==> src/rtl/core_pkg.sv <==
// Shared types for the RV32I core pipeline control: operand widths, forwarding
// select encoding and hazard sequencer states.
package core_pkg;
  typedef logic [31:0] data32_t;
  typedef logic [4:0]  data5_t;
  typedef logic [1:0]  data2_t;

  typedef enum logic [1:0] {FWD_REG = 2'd0, FWD_MEM = 2'd1, FWD_WB = 2'd2} fwd_sel_e;
  typedef enum logic {HZ_RUN = 1'b0, HZ_STALL = 1'b1} hz_state_e;

  localparam data5_t REG_ZERO = 5'd0;
endpackage

==> src/rtl/hazard_controller_forward_unit.sv <==
// Combinational EX operand forwarding selects and ID register-read bypass.
// A loading instruction in MEM has no data yet, so it never forwards from MEM.
module forward_unit
  import core_pkg::*;
(
  input  data5_t rs1_ex,
  input  data5_t rs2_ex,
  input  data5_t rs1_id,
  input  data5_t rs2_id,
  input  data5_t rd_mem,
  input  logic   load_mem,
  input  logic   im_to_rf_mem,
  input  data5_t rd_wb,
  input  logic   im_to_rf_wb,
  output data2_t forward_a_sel,
  output data2_t forward_b_sel,
  output logic   bypass_rs1_id,
  output logic   bypass_rs2_id
);
  logic mem_wr, wb_wr;

  assign mem_wr = im_to_rf_mem & ~load_mem & (rd_mem != REG_ZERO);
  assign wb_wr  = im_to_rf_wb & (rd_wb != REG_ZERO);

  function automatic data2_t sel_of(input data5_t rs, input logic m, input logic w,
                                    input data5_t rdm, input data5_t rdw);
    fwd_sel_e s;
    s = FWD_REG;
    if (m && rdm == rs)      s = FWD_MEM;
    else if (w && rdw == rs) s = FWD_WB;
    return data2_t'(s);
  endfunction

  assign forward_a_sel = sel_of(rs1_ex, mem_wr, wb_wr, rd_mem, rd_wb);
  assign forward_b_sel = sel_of(rs2_ex, mem_wr, wb_wr, rd_mem, rd_wb);
  assign bypass_rs1_id = wb_wr & (rd_wb == rs1_id);
  assign bypass_rs2_id = wb_wr & (rd_wb == rs2_id);
endmodule

==> src/rtl/hazard_controller.sv <==
// 5-stage pipeline sequencer: load-use stalls, MEM-resolved redirect flushes,
// forwarding selects. HAZARD_PERF_CNT_EN enables stall/flush performance counters.
module hazard_controller
  import core_pkg::*;
#(
  parameter int LOAD_STALL_CYCLES = 1,
  parameter int XLEN              = 32
) (
  input  logic            clk,
  input  logic            rst,
  input  logic [4:0]      rs1_id,
  input  logic [4:0]      rs2_id,
  input  logic [4:0]      rs1_ex,
  input  logic [4:0]      rs2_ex,
  input  logic [4:0]      rd_ex,
  input  logic            load_ex,
  input  logic            im_to_rf_ex,
  input  logic [4:0]      rd_mem,
  input  logic            load_mem,
  input  logic            im_to_rf_mem,
  input  logic [4:0]      rd_wb,
  input  logic            im_to_rf_wb,
  input  logic            redirect_mem,
  output logic            pc_en,
  output logic            if_id_en,
  output logic            if_id_flush,
  output logic            id_ex_flush,
  output logic            ex_mem_flush,
  output logic [1:0]      forward_a_sel,
  output logic [1:0]      forward_b_sel,
  output logic            bypass_rs1_id,
  output logic            bypass_rs2_id,
  output logic [XLEN-1:0] stall_count,
  output logic [XLEN-1:0] flush_count
);
  // First stall cycle happens in RUN, so STALL covers the remaining ones.
  localparam logic [2:0] CNT_INIT = (LOAD_STALL_CYCLES > 1) ? 3'(LOAD_STALL_CYCLES - 2) : 3'd0;
  localparam bit MULTI = (LOAD_STALL_CYCLES > 1);

  hz_state_e  state_q, state_d;
  logic [2:0] cnt_q, cnt_d;
  logic       load_use;
  data2_t     fa, fb;
  logic       b1, b2;

  assign load_use = load_ex & im_to_rf_ex & (rd_ex != REG_ZERO) &
                    ((rd_ex == rs1_id) | (rd_ex == rs2_id));

  forward_unit u_fwd (
    .rs1_ex(rs1_ex), .rs2_ex(rs2_ex), .rs1_id(rs1_id), .rs2_id(rs2_id),
    .rd_mem(rd_mem), .load_mem(load_mem), .im_to_rf_mem(im_to_rf_mem),
    .rd_wb(rd_wb), .im_to_rf_wb(im_to_rf_wb),
    .forward_a_sel(fa), .forward_b_sel(fb),
    .bypass_rs1_id(b1), .bypass_rs2_id(b2)
  );

  always_comb begin
    state_d       = state_q;
    cnt_d         = cnt_q;
    pc_en         = 1'b1;
    if_id_en      = 1'b1;
    if_id_flush   = 1'b0;
    id_ex_flush   = 1'b0;
    ex_mem_flush  = 1'b0;
    forward_a_sel = fa;
    forward_b_sel = fb;
    bypass_rs1_id = b1;
    bypass_rs2_id = b2;
    if (rst) begin
      pc_en         = 1'b0;
      if_id_en      = 1'b0;
      if_id_flush   = 1'b1;
      id_ex_flush   = 1'b1;
      ex_mem_flush  = 1'b1;
      forward_a_sel = 2'd0;
      forward_b_sel = 2'd0;
      bypass_rs1_id = 1'b0;
      bypass_rs2_id = 1'b0;
      state_d       = HZ_RUN;
      cnt_d         = 3'd0;
    end else if (redirect_mem) begin
      if_id_flush  = 1'b1;
      id_ex_flush  = 1'b1;
      ex_mem_flush = 1'b1;
      state_d      = HZ_RUN;
    end else if (state_q == HZ_STALL) begin
      pc_en       = 1'b0;
      if_id_en    = 1'b0;
      id_ex_flush = 1'b1;
      if (cnt_q == 3'd0) state_d = HZ_RUN;
      else               cnt_d   = cnt_q - 3'd1;
    end else if (load_use) begin
      pc_en       = 1'b0;
      if_id_en    = 1'b0;
      id_ex_flush = 1'b1;
      if (MULTI) begin
        state_d = HZ_STALL;
        cnt_d   = CNT_INIT;
      end
    end
  end

  always_ff @(posedge clk) begin
    state_q <= state_d;
    cnt_q   <= cnt_d;
  end

`ifdef HAZARD_PERF_CNT_EN
  logic [XLEN-1:0] stall_cnt_q, flush_cnt_q;
  always_ff @(posedge clk) begin
    if (rst) begin
      stall_cnt_q <= '0;
      flush_cnt_q <= '0;
    end else begin
      if (!pc_en)       stall_cnt_q <= stall_cnt_q + 1'b1;
      if (redirect_mem) flush_cnt_q <= flush_cnt_q + 1'b1;
    end
  end
  assign stall_count = stall_cnt_q;
  assign flush_count = flush_cnt_q;
`else
  assign stall_count = '0;
  assign flush_count = '0;
`endif
endmodule

==> config.mk <==
export PLATFORM = ihp-sg13g2
export DESIGN_NAME = hazard_controller
export DESIGN_NICKNAME = d
export VERILOG_FILES = /design/src/rtl/core_pkg.sv /design/src/rtl/hazard_controller_forward_unit.sv /design/src/rtl/hazard_controller.sv
export SDC_FILE = /design/constraint.sdc
export NUM_CORES = 1
export LEC_CHECK = 0
export BUFFER_PORTS_ARGS = -buffer_cell sg13g2_buf_2
export CORE_UTILIZATION = 38
export DETAILED_ROUTE_END_ITERATION = 6
export GPL_ROUTABILITY_DRIVEN = 0
export PLACE_DENSITY = 0.87
export SYNTH_ARGS = -nofsm -noshare
export SYNTH_HDL_FRONTEND = slang
export SYNTH_SLANG_ARGS = --single-unit
==> constraint.sdc <==
create_clock -name clk -period 0.8 [get_ports clk]
set_input_delay 0.04 -clock clk [delete_from_list [all_inputs] [get_ports clk]]
set_output_delay 0.04 -clock clk [all_outputs]
set_load 0.01 [all_outputs]
======== Word level (Yosys, flattened, before mapping) ========
Index checks and enable logic that the tools add are counted.
storage, ports and cells
  register bits after elaboration ......... 4
  input bits .............................. 43
  output and inout port bits .............. 75
  word-level logic and storage cells ...... 53
operators by class
  add/subtract/negate cells ............... 1
  equal/unequal tests ..................... 8
  muxes and demuxes ....................... 19
  bitwise gates (word level) .............. 13
  reduce and logical (&&, ||, !) cells .... 10
operators by type and width
  kind                                                                 count
  5-bit == test                                                        8
  5-bit nonzero test                                                   3
  1-bit 2-to-1 mux                                                     13
  2-bit 2-to-1 mux                                                     6
  1-bit bitwise AND                                                    8
  1-bit logical AND                                                    4
  1-bit NOT                                                            4
  3-bit zero test                                                      1
  3-bit AND reduction                                                  1
  3-bit OR reduction                                                   1
  3-bit by 1-bit subtractor with 3-bit output (second input constant)  1
  1-bit bitwise OR                                                     1

======== Depth between registers and ports, before layout ========
Gate-level depths: netlist of the first run.
  depth in word-level cells ............... 7
  gate-level depth with buffers ........... 6
  depth with buffers taken out ............ 5

======== Hierarchy ========
A second synthesis of the first run with hierarchy kept.
unflattened totals
  cell total of the unflattened synthesis .. 165
  area total of the unflattened synthesis .. 1847.0 um^2
by module, submodules not included
  module             instances  cells each  area each (um^2)  seq. area each (um^2)
  hazard_controller  1          116         1184.8            196.0
  forward_unit       1          49          662.3             0.0

======== Worst setup path after synthesis of the first run ========
Ideal clock, no wire load.
  path type ............................... in2out
  start ................................... input port rd_ex[3]
  end ..................................... output port pc_en
  arrival ................................. 0.650 ns
  data required time ...................... 0.760 ns
  slack ................................... 0.110 ns
  stages .................................. 6
  buffers on the path ..................... 1
  path through ............................ xor2_1 > nor3_1 > a22oi_1 > o21ai_1 > a21oi_1 > buf_1
on the way
  cells in the longest elaborated chain, start to end .. 7
  elaborated cells between the ends (all ways) .. 10
  classes of those cells .................. 2 x eq/ne; 4 x mux; 3 x bitwise; 1 x reduce/logical
RTL lines
  item                                                          line                                              text
  start: declaration                                            hazard_controller.sv:15                           input logic [4:0] rd_ex,
  5-bit == test / 5-bit nonzero test (equally long branches)    hazard_controller.sv:47, hazard_controller.sv:46
  1-bit bitwise OR / 1-bit bitwise AND (equally long branches)  hazard_controller.sv:47, hazard_controller.sv:46
  1-bit bitwise AND *                                           hazard_controller.sv:46                           assign load_use = load_ex & im_to_rf_ex & (rd_ex != REG_ZERO) &
  1-bit 2-to-1 mux * (4 in series)                              -
  end: declaration                                              hazard_controller.sv:24                           output logic pc_en,
Mark *: on every way between the ends. The rest lies on a longest branch, timed or not.

======== Worst setup path after layout of the first run ========
  start ................................... input port rd_wb[4]
  end ..................................... output port forward_a_sel[1]
on the way
  cells in the longest elaborated chain, start to end .. 6
  elaborated cells between the ends (all ways) .. 7
  classes of those cells .................. 1 x eq/ne; 3 x mux; 1 x bitwise; 2 x reduce/logical
RTL lines
  item                 line                                  text
  start: declaration   hazard_controller.sv:21               input logic [4:0] rd_wb,
  5-bit nonzero test   hazard_controller_forward_unit.sv:23  assign wb_wr = im_to_rf_wb & (rd_wb != REG_ZERO);
  1-bit bitwise AND    hazard_controller_forward_unit.sv:23
  1-bit logical AND *  hazard_controller_forward_unit.sv:30  else if (w && rdw == rs) s = FWD_WB;
  2-bit 2-to-1 mux *   hazard_controller_forward_unit.sv:30
  2-bit 2-to-1 mux *   hazard_controller_forward_unit.sv:29  if (m && rdm == rs) s = FWD_MEM;
  2-bit 2-to-1 mux *   hazard_controller.sv:69               if (rst) begin
  end: declaration     hazard_controller.sv:29               output logic [1:0] forward_a_sel,
Marked as above.

==> reports/metrics.cfg, run 1 <==
[die]
die_height_um = 102
nWellTaps = 0
dieWidth_um = 102
io_pins = 118
core-area_mm2 = 0.00429
die_area_mm2 = 0.0105
start_util = 0.401
rows = 17

[clock_network]
cts_tree = done
clockBufferDepth = 2
cts_inserted_buffers = 3
clk_pin_slew_ns = 0.03
clock_latency_ns = 0.14
htreeDepth = 1
cts_num_sinks = 4
clockRootBuffer = buf_2

[timing]
finalCritPeriodShare = 1.02
finalClockSkew_ns = 0.00216
fin_crit_ns = 0.817
worst_pin_slew_ns = 0.144
timing.final.ws_setup_ns = -0.0174
max_clock_freq_ghz = 1.22
rsz0062_at_grt = yes
slew_headroom = 0.943
drv_fanout = 0
setup_viol = 2
hold_viol = 0
hold_slack_ns = 0.139
finalMaxSlewViolations = 0

[grt]
grt-ovfl-total = 0
grt_max_degree = 8
track_usage = 0.0694
grt_pass1_vias = 1022
antenna_found_initial = 0
grt_pass1_wl_mm = 7.73

[yosys]
syn-cell-area_mm2 = 0.00172
synth_cells = 160
ys_ff_latch = 4
synth.distinct_cells = 21
synth_warnings = 1
avgSynthCellArea_um2 = 10.7
yosysSeqAreaShare = 0.114

[cells_and_area]
seq_area_um2 = 196
drive_gt1_frac = 0.293
nets = 274
num-fill-cells = 228
multi_input_area_mm2 = 0.00108
diodes = 0
area_delta_synth_final_pct = 53.3

[drt]
wl_metal3_mm = 2.00
drt-pass1-iter-count = 4
wl_mm = 6.00
post_drt_via_cell_ratio = 4.51
ant_nets = 0
wl_metal4_um = 422
wl_metal2_mm = 3.58
num_vias = 1033
drc = 0
first_iter_violations = 64
routedWlPerCell_um = 26.2

[pwr]
powerDensity_mw_per_mm2 = 311
combPwrFrac = 0.522
vdd_drop_max_v = 0.00219
clkPwrFrac = 0.148
p_switching_uw = 268
switching_share = 0.328
total_power_uw = 820
p_leak_nw = 122
seq_power_share = 0.330
p_int_uw = 551

[worst_setup_path]
path_class = in -> out
endpoint_kind = output pin
crit_fanout = 3
arrival_ns = 0.78
rrSetupSlack_ns = 0.12
start_kind = input port
required_ns = 0.76

[flow_run]
cap_violations = 0

[status]
outcome = complete, but fails checks
violations = setup timing

[worst_hold_path]
min_path_type = in -> reg

[placed_design]
portBuffers = 53
hpwl_mm = 4.97

-- what timing repair did --
| action | 4_1_cts | 5_1_grt |
|---|---|---|
| hold buffers | 0 | 0 |
| gates cloned | 0 | 0 |
| resized for setup | 6 | 21 |
| setup buffers | 0 | 2 |
| endpoints found under the setup margin | 3 | 9 |
| pin swaps | 3 | 13 |
-- path summary, 6_finish.rpt --
path,from,to,cells after the start
min reg2reg,state_q,state_q,2
min,redirect_mem,state_q,3
max,rd_wb[4],forward_a_sel[1],7
max reg2reg,state_q,cnt_q[1],3
-- cells by family after synthesis --
| logic type | count (synthesis) | synth area share |
|---|---|---|
| buffers and inverters | 70 | 0.291 |
| XOR/XNOR | 40 | 0.338 |
| AND/OR/NAND/NOR | 36 | 0.205 |
| AO/OA/AOI/OAI | 8 | 0.0433 |
| flip-flops | 4 | 0.114 |
| other | 2 | 0.00845 |
-- cell usage after synthesis --
cell,n,area share
and4_1,1,0.0084
nand3_1,3,0.016
xnor2_1,13,0.11
or4_1,3,0.025
o21ai_1,3,0.016
buf_1,66,0.28
nor4_1,6,0.038
nor2b_1,2,0.011
xor2_1,27,0.23
or2_1,2,0.011
nor3_1,9,0.048
nor2_1,5,0.021
inv_1,4,0.013
a21oi_1,4,0.021
tiehi,1,0.0042
nand2_1,1,0.0042
nand2b_1,2,0.011
dfrbpq_1,4,0.11
tielo,1,0.0042
a22oi_1,1,0.0063
nand4_1,2,0.013
-- stage by stage --
stage                     setup slack [ns]  instances  setup TNS, ns  cell area [um^2]  utilization
final                              -0.0174        229        -0.0194              2630        0.614
after detailed placement           -0.0475        224        -0.0870              2280        0.532
after global routing               -0.0821        229         -0.335              2630        0.614
after floorplan                      0.110        226              0              2200            -
after CTS                          -0.0315        227        -0.0449              2370        0.552
after global placement            -0.00179        224       -0.00342              2280        0.532
-- cell usage in the layout (no fill, tap or decap), types with 4 or more instances in the layout --
cell type	synthesis	final
nor3_2	0	4
buf_2	0	43
xor2_1	27	27
tielo	1	64
tiehi	1	4
nor3_1	9	5
buf_1	66	11
buf_8	0	14
nor2_1	5	5
dfrbpq_1	4	4
xnor2_1	13	13
inv_1	4	4
-- sequential cells by signal, summed over array words and instances (netlist names) --
signal and cells:
cnt_q 3, state_q 1
-- power groups by stage --
stage / combinational [mW] / clock, mW / sequential (mW)
finish: 0.428 / 0.121 / 0.271
global route: 0.464 / 0.136 / 0.270
CTS: 0.338 / 0.123 / 0.271
detailed placement: 0.327 / 0 / 0.273
global placement: 0.319 / 0 / 0.273
floorplan: 0.239 / 0 / 0.273
-- final cells by class --
type	count	share of cell area
Multi-Input combinational cell	84	0.409
Timing Repair Buffer	66	0.311
Tie cell	68	0.187
Sequential cell	4	0.0744
Clock buffer	3	0.0103
Inverter	4	0.00826
-- layer usage --
layer / part of all wire / up-vias / global-route usage
Metal5: 0 / - / 0
Metal2: 0.60 / 447 / 0.207
Metal3: 0.33 / 56 / 0.0880
Metal4: 0.070 / 0 / 0
Metal1: - / 530 / -
-- worst max-delay path, stage by stage --
cell     delay, ns
buf_8         0.06
or4_1         0.21
o21ai_1       0.14
buf_1         0.11
nor4_2        0.04
and4_1        0.09
buf_2         0.09
Note: power is estimated with default switching activity, not from simulation.
==> run 2: changes to the inputs <==
SKIP_CTS_REPAIR_TIMING = 1   (was default)
==> reports/metrics.cfg, run 2 (synthesized netlist as in run 1, its figures left out) <==
[timing]
rsz0062_at_grt = yes  ; unchanged
fin_crit_ns = 0.822  ; was 0.817 ns
finalSetupTns_ns = -0.0792  ; was -0.0194 ns
finalCritPeriodShare = 1.03  ; was 1.02
setup_viol = 5  ; was 2
hold_viol = 0  ; unchanged
max_clock_freq_ghz = 1.22  ; about the same
timing.final.ws_setup_ns = -0.0225  ; was -0.0174 ns
slew_headroom = 0.929  ; was 0.943
drv_fanout = 0  ; unchanged
finalClockSkew_ns = 0.00216  ; about the same
finalMaxSlewViolations = 0  ; unchanged
worst_pin_slew_ns = 0.178  ; was 0.144 ns

[worst_setup_path]
crit_fanout = 3  ; unchanged
arrival_ns = 0.78  ; about the same
required_ns = 0.76  ; about the same
endpoint_kind = output pin  ; unchanged
start_kind = input port  ; unchanged
path_class = in -> out  ; unchanged

[placed_design]
hpwl_mm = 4.97  ; unchanged
portBuffers = 53  ; unchanged
dp_cells = 224  ; unchanged

[die]
start_util = 0.401  ; unchanged
die_height_um = 102  ; unchanged
die_area_mm2 = 0.0105  ; unchanged
dieWidth_um = 102  ; unchanged
core-area_mm2 = 0.00429  ; unchanged
nWellTaps = 0  ; unchanged
rows = 17  ; unchanged
io_pins = 118  ; unchanged

[clock_network]
cts_inserted_buffers = 3  ; unchanged
cts_num_sinks = 4  ; unchanged
htreeDepth = 1  ; unchanged
clock_latency_ns = 0.14  ; about the same
clk_pin_slew_ns = 0.03  ; about the same
clockBufferDepth = 2  ; unchanged
cts_tree = done  ; unchanged
clockRootBuffer = buf_2  ; unchanged

[drt]
drc = 0  ; unchanged
drt-pass1-iter-count = 4  ; unchanged
ant_nets = 0  ; unchanged
routedWlPerCell_um = 27.3  ; was 26.2 um
post_drt_via_cell_ratio = 4.64  ; was 4.51
num_vias = 1058  ; was 1033
wl_mm = 6.22  ; was 6.00 mm
first_iter_violations = 72  ; was 64

[cells_and_area]
area_delta_synth_final_pct = 56.3  ; was 53.3%
nets = 273  ; was 274
final_common_cell = tielo  ; unchanged
largest_reg_flops = 3  ; unchanged
final_cell_count_no_fill = 228  ; was 229
diodes = 0  ; unchanged
layout_common_cells = tielo (64), buf_2 (42), xor2_1 (27)  ; was tielo (64), buf_2 (43), xor2_1 (27)
drive_gt1_frac = 0.303  ; was 0.293
regMostFlops = cnt_q  ; unchanged
reg.largest.list = cnt_q (3), state_q (1)  ; unchanged

[grt]
grt_max_degree = 8  ; unchanged
track_usage = 0.0681  ; was 0.0694
use_metal4 = 0  ; unchanged
grt_pass1_wl_mm = 7.63  ; was 7.73 mm
grt-ovfl-total = 0  ; unchanged
use_metal2 = 0.199  ; was 0.207
antenna_found_initial = 0  ; unchanged
grt_pass1_vias = 1022  ; unchanged
busiest_layer = Metal2  ; unchanged
use_metal3 = 0.0891  ; was 0.0880

[pwr]
p_int_uw = 558  ; was 551 uW
powerDensity_mw_per_mm2 = 312  ; was 311 mW/mm^2
clkPwrFrac = 0.145  ; was 0.148
vdd_drop_max_v = 0.00177  ; was 0.00219 V
combPwrFrac = 0.532  ; was 0.522
p_leak_nw = 122  ; about the same
switching_share = 0.333  ; was 0.328
p_switching_uw = 278  ; was 268 uW
seq_power_share = 0.324  ; was 0.330

[status]
outcome = complete, but fails checks  ; unchanged
violations = setup timing  ; unchanged

[flow_run]
cap_violations = 0  ; unchanged

[worst_hold_path]
min_path_type = in -> reg  ; unchanged

-- run 2: per-stage QoR --
| stage | setup WS [ns] | hold slack, ns | util | power (mW) | area, um^2 |
|---|---|---|---|---|---|
| 5_1_grt | -0.0812 | 0.146 | 0.626 | 0.882 | 2690 |
| 3_5_place_dp | -0.0475 | 0.279 | 0.532 | 0.600 | 2280 |
| 4_1_cts | -0.0488 | 0.138 | 0.538 | 0.721 | 2310 |
| 2_1_floorplan | 0.110 | 0.0927 | - | 0.512 | 2200 |
| 3_3_place_gp | -0.00179 | 0.269 | 0.532 | 0.592 | 2280 |
| 6_report | -0.0225 | 0.138 | 0.626 | 0.837 | 2690 |
-- run 2: worst paths after layout --
path	from	endpoint	slack, ns	cells past startpoint
setup / recovery	rd_wb[4]	forward_b_sel[1]	-0.02	6
hold / removal	redirect_mem	state_q	0.14	3
setup reg to reg	state_q	cnt_q[1]	0.11	3
hold reg to reg	state_q	state_q	0.30	2
-- run 2: metal layers --
| layer | wire length [um] | up-vias |
|---|---|---|
| Metal1 | - | 528 |
| Metal2 | 3890 | 492 |
| Metal3 | 2160 | 38 |
| Metal4 | 165 | 0 |
| Metal5 | 0 | - |
-- run 2: power groups by stage --
stage	clock (mW)	combinational (mW)	sequential [mW]
2_1_floorplan	0	0.239	0.273
3_5_place_dp	0	0.327	0.273
4_1_cts	0.123	0.327	0.271
3_3_place_gp	0	0.319	0.273
6_report	0.121	0.445	0.271
5_1_grt	0.136	0.476	0.270
-- run 2: final cells by class --
class                           instances  area, um^2
Timing Repair Buffer                   65         847
Tie cell                               68         494
Inverter                                4        21.8
Fill cell                             221        1600
Clock buffer                            3        27.2
Multi-Input combinational cell         84        1100
Sequential cell                         4         196
-- run 2: worst max-delay path, stage by stage --
cell     delay, ns
buf_8         0.06
or4_1         0.21
o21ai_1       0.18
or4_1         0.16
nor4_2        0.04
buf_2         0.09
==> run 3: changes to the inputs <==
BUFFER_PORTS_ARGS = default   (was -buffer_cell sg13g2_buf_2)
CORE_AREA = 18 18 81 84   (was default)
CORE_UTILIZATION = default   (was 38)
DIE_AREA = 0 0 99 102   (was default)
DONT_BUFFER_PORTS = 1   (was default)
PLACE_DENSITY = 0.66   (was 0.87)
SYNTH_HIERARCHICAL = 1   (was default)
==> reports/metrics.cfg, run 3 <==
[worst_setup_path]
crit_fanout = 3  ; unchanged
path_class = in -> out  ; unchanged
required_ns = 0.76  ; about the same
worstRegToRegCells = 4  ; was 3
r2r-start = state_q  ; unchanged
arrival_ns = 0.70  ; was 0.78 ns
critical-path-slowest-cell = nor2b_1  ; was or4_1
cpMostUsedCell = nor4_2  ; was or4_1
rrSetupSlack_ns = 0.14  ; was 0.11 ns
worstPathCellList = nor4_2 -> nor2b_2 -> nor4_2 -> nor3_1 -> nor2b_1  ; was buf_8 -> or4_1 -> o21ai_1 -> or4_1 -> nor4_2 -> buf_2
crit_start = rd_mem[2]  ; was rd_wb[4]
endpoint_kind = output pin  ; unchanged
critical_path.max_stage_delay_ns = 0.19  ; was 0.21 ns
endpoint = forward_b_sel[1]  ; unchanged
r2r_end = cnt_q[1]  ; unchanged
start_kind = input port  ; unchanged

[pwr]
combPwrFrac = 0.368  ; was 0.532
p_leak_nw = 134  ; was 122 nW
clkPwrFrac = 0.200  ; was 0.145
switching_share = 0.306  ; was 0.333
total_power_uw = 626  ; was 837 uW
powerDensity_mw_per_mm2 = 332  ; was 312 mW/mm^2
vdd_drop_max_v = 0.000506  ; was 0.00177 V
p_int_uw = 434  ; was 558 uW
p_switching_uw = 191  ; was 278 uW
seq_power_share = 0.432  ; was 0.324

[grt]
grt_pass1_vias = 896  ; was 1022
grt_pass1_wl_mm = 6.92  ; was 7.63 mm
antenna_found_initial = 0  ; unchanged
grt-ovfl-total = 0  ; unchanged
track_usage = 0.0647  ; was 0.0681
grt_max_degree = 13  ; was 8

[yosys]
avgSynthCellArea_um2 = 11.2  ; was 10.7 um^2
synth_cells = 165  ; was 160
synth_comb_area_leader = XOR/XNOR gates  ; unchanged
ys_ff_latch = 4  ; unchanged
synth_area_leader_cell = buf_1  ; unchanged
synthTopCellsByArea = buf_1 (26%), xor2_1 (19%), xnor2_1 (13%), dfrbpq_1 (11%), nor4_2 (4.7%)  ; was buf_1 (28%), xor2_1 (23%), dfrbpq_1 (11%), xnor2_1 (11%), nor3_1 (4.8%)
synth_commonest_cells = buf_1 (67), xor2_1 (24), xnor2_1 (16), nor3_1 (8), nor2b_1 (7)  ; was buf_1 (66), xor2_1 (27), xnor2_1 (13), nor3_1 (9), nor4_1 (6)
synth_top_area_frac = 0.263  ; was 0.279
synth_warnings = 4  ; was 1
synth.distinct_cells = 23  ; was 21
yosysSeqAreaShare = 0.106  ; was 0.114
synth_compound_area_frac = 0.0304  ; was 0.0433
synth_xor_area_frac = 0.314  ; was 0.338
synth.area.mux_share = 0  ; unchanged
synth_simple_gate_area_frac = 0.272  ; was 0.205
synth_ff_type = dfrbpq_1  ; unchanged
synth_most_common_cell = buf_1  ; unchanged
syn-cell-area_mm2 = 0.00185  ; was 0.00172 mm^2

[cells_and_area]
nets = 213  ; was 273
diodes = 0  ; unchanged
reg.largest.list = cnt_q (3), state_q (1)  ; unchanged
regMostFlops = cnt_q  ; unchanged
final_area_mm2 = 0.00188  ; was 0.00269 mm^2
layout_common_cells = tielo (64), xor2_1 (24), xnor2_1 (16)  ; was tielo (64), buf_2 (42), xor2_1 (27)
area_delta_synth_final_pct = 1.96  ; was 56.3%
final_util = 0.470  ; was 0.626
final_common_cell = tielo  ; unchanged
drive_gt1_frac = 0.0893  ; was 0.303
largest_reg_flops = 3  ; unchanged

[timing]
hold_viol = 0  ; unchanged
hold_slack_ns = 0.0797  ; was 0.138 ns
finalClockSkew_ns = 0.00302  ; was 0.00216 ns
finalCritPeriodShare = 0.921  ; was 1.03
drv_fanout = 0  ; unchanged
setup_viol = 0  ; was 5
worst_pin_slew_ns = 0.188  ; was 0.178 ns
finalMaxSlewViolations = 0  ; unchanged
rsz0062_at_grt = no  ; was yes
fin_crit_ns = 0.737  ; was 0.822 ns
max_clock_freq_ghz = 1.36  ; was 1.22 GHz
slew_headroom = 0.925  ; was 0.929
finalSetupTns_ns = 0  ; was -0.0792 ns

[clock_network]
clockRootBuffer = buf_2  ; unchanged
htreeDepth = 1  ; unchanged
clockBufferDepth = 2  ; unchanged
cts_tree = done  ; unchanged
clock_latency_ns = 0.13  ; was 0.14 ns
cts_num_sinks = 4  ; unchanged
cts_inserted_buffers = 3  ; unchanged
clk_pin_slew_ns = 0.03  ; about the same

[die]
start_util = 0.461  ; was 0.401
nWellTaps = 0  ; unchanged
io_pins = 118  ; unchanged
rows = 17  ; unchanged
dieWidth_um = 99  ; was 102 um
die_area_mm2 = 0.0101  ; was 0.0105 mm^2
core-area_mm2 = 0.00401  ; was 0.00429 mm^2
die_height_um = 102  ; about the same

[drt]
wl_metal2_mm = 2.74  ; was 3.89 mm
routedWlPerCell_um = 28.9  ; was 27.3 um
ant_nets = 0  ; unchanged
drc = 0  ; unchanged
post_drt_via_cell_ratio = 4.69  ; was 4.64
drt-pass1-iter-count = 4  ; unchanged
wl_mm = 4.85  ; was 6.22 mm
first_iter_violations = 33  ; was 72
wl_metal3_mm = 2.01  ; was 2.16 mm
wl_metal4_um = 103  ; was 165 um
num_vias = 788  ; was 1058

[worst_hold_path]
min_path_type = in -> reg  ; unchanged

[flow_run]
cap_violations = 0  ; unchanged

[status]
outcome = complete, no violations  ; was complete, but fails checks

[placed_design]
portBuffers = 0  ; was 53
place_area_mm2 = 0.00184  ; was 0.00228 mm^2
hpwl_mm = 4.56  ; was 4.97 mm

run 3: cell types whose count changed after synthesis, sizes merged, moves of 3 or more:
cell / delta
nor2b: +6
nor3: +4
xnor2: +3
xor2: -3
run 3: area by class of cell:
| class | instances | area [um^2] |
|---|---|---|
| tie cells | 68 | 494 |
| fillers | 262 | 2130 |
| inverters | 2 | 10.9 |
| flip-flops and latches | 4 | 196 |
| repair buffers | 1 | 16.3 |
| multi-input cells | 90 | 1140 |
| clock buffers | 3 | 27.2 |
run 3: worst min-delay path by stage:
stage,from,end,slack [ns],cells after the start
floorplan,rst,state_q,0.1,1
global placement,rst,cnt_q[1],0.1,1
detailed placement,rst,state_q,0.10,1
CTS,rst,state_q,-0.04,1
global route,redirect_mem,state_q,0.08,2
finish,redirect_mem,state_q,0.08,2
run 3: cells by family after synthesis:
| family | count (synthesis) |
|---|---|
| buffers and inverters | 69 |
| XOR/XNOR | 40 |
| other | 2 |
| AND/OR/NAND/NOR | 44 |
| AO/OA/AOI/OAI | 6 |
| flip-flops | 4 |
run 3: power by group through the flow:
stage	Sequential (mW)	Combinational, mW	Clock, mW
after floorplan	0.273	0.256	0
after global placement	0.273	0.200	0
after detailed placement	0.273	0.207	0
after CTS	0.270	0.207	0.126
after global routing	0.270	0.257	0.140
final	0.270	0.231	0.125
run 3: routing by layer:
metal	global-route usage	vias up	share of wire
Metal3	0.0955	19	0.41
Metal5	0	-	0
Metal4	0.00141	0	0.021
Metal2	0.169	359	0.56
Metal1	-	410	-
run 3: critical path, delay by kind of cell:
family	cells	cell delay, ns
and+or+nand+nor	5	0.66
run 3: per-stage QoR:
step | setup WS [ns] | std cells
finish | 0.0633 | 168
global placement | 0.0908 | 164
detailed placement | 0.0561 | 164
CTS | 0.0580 | 167
global route | 0.0189 | 168
floorplan | 0.162 | 231
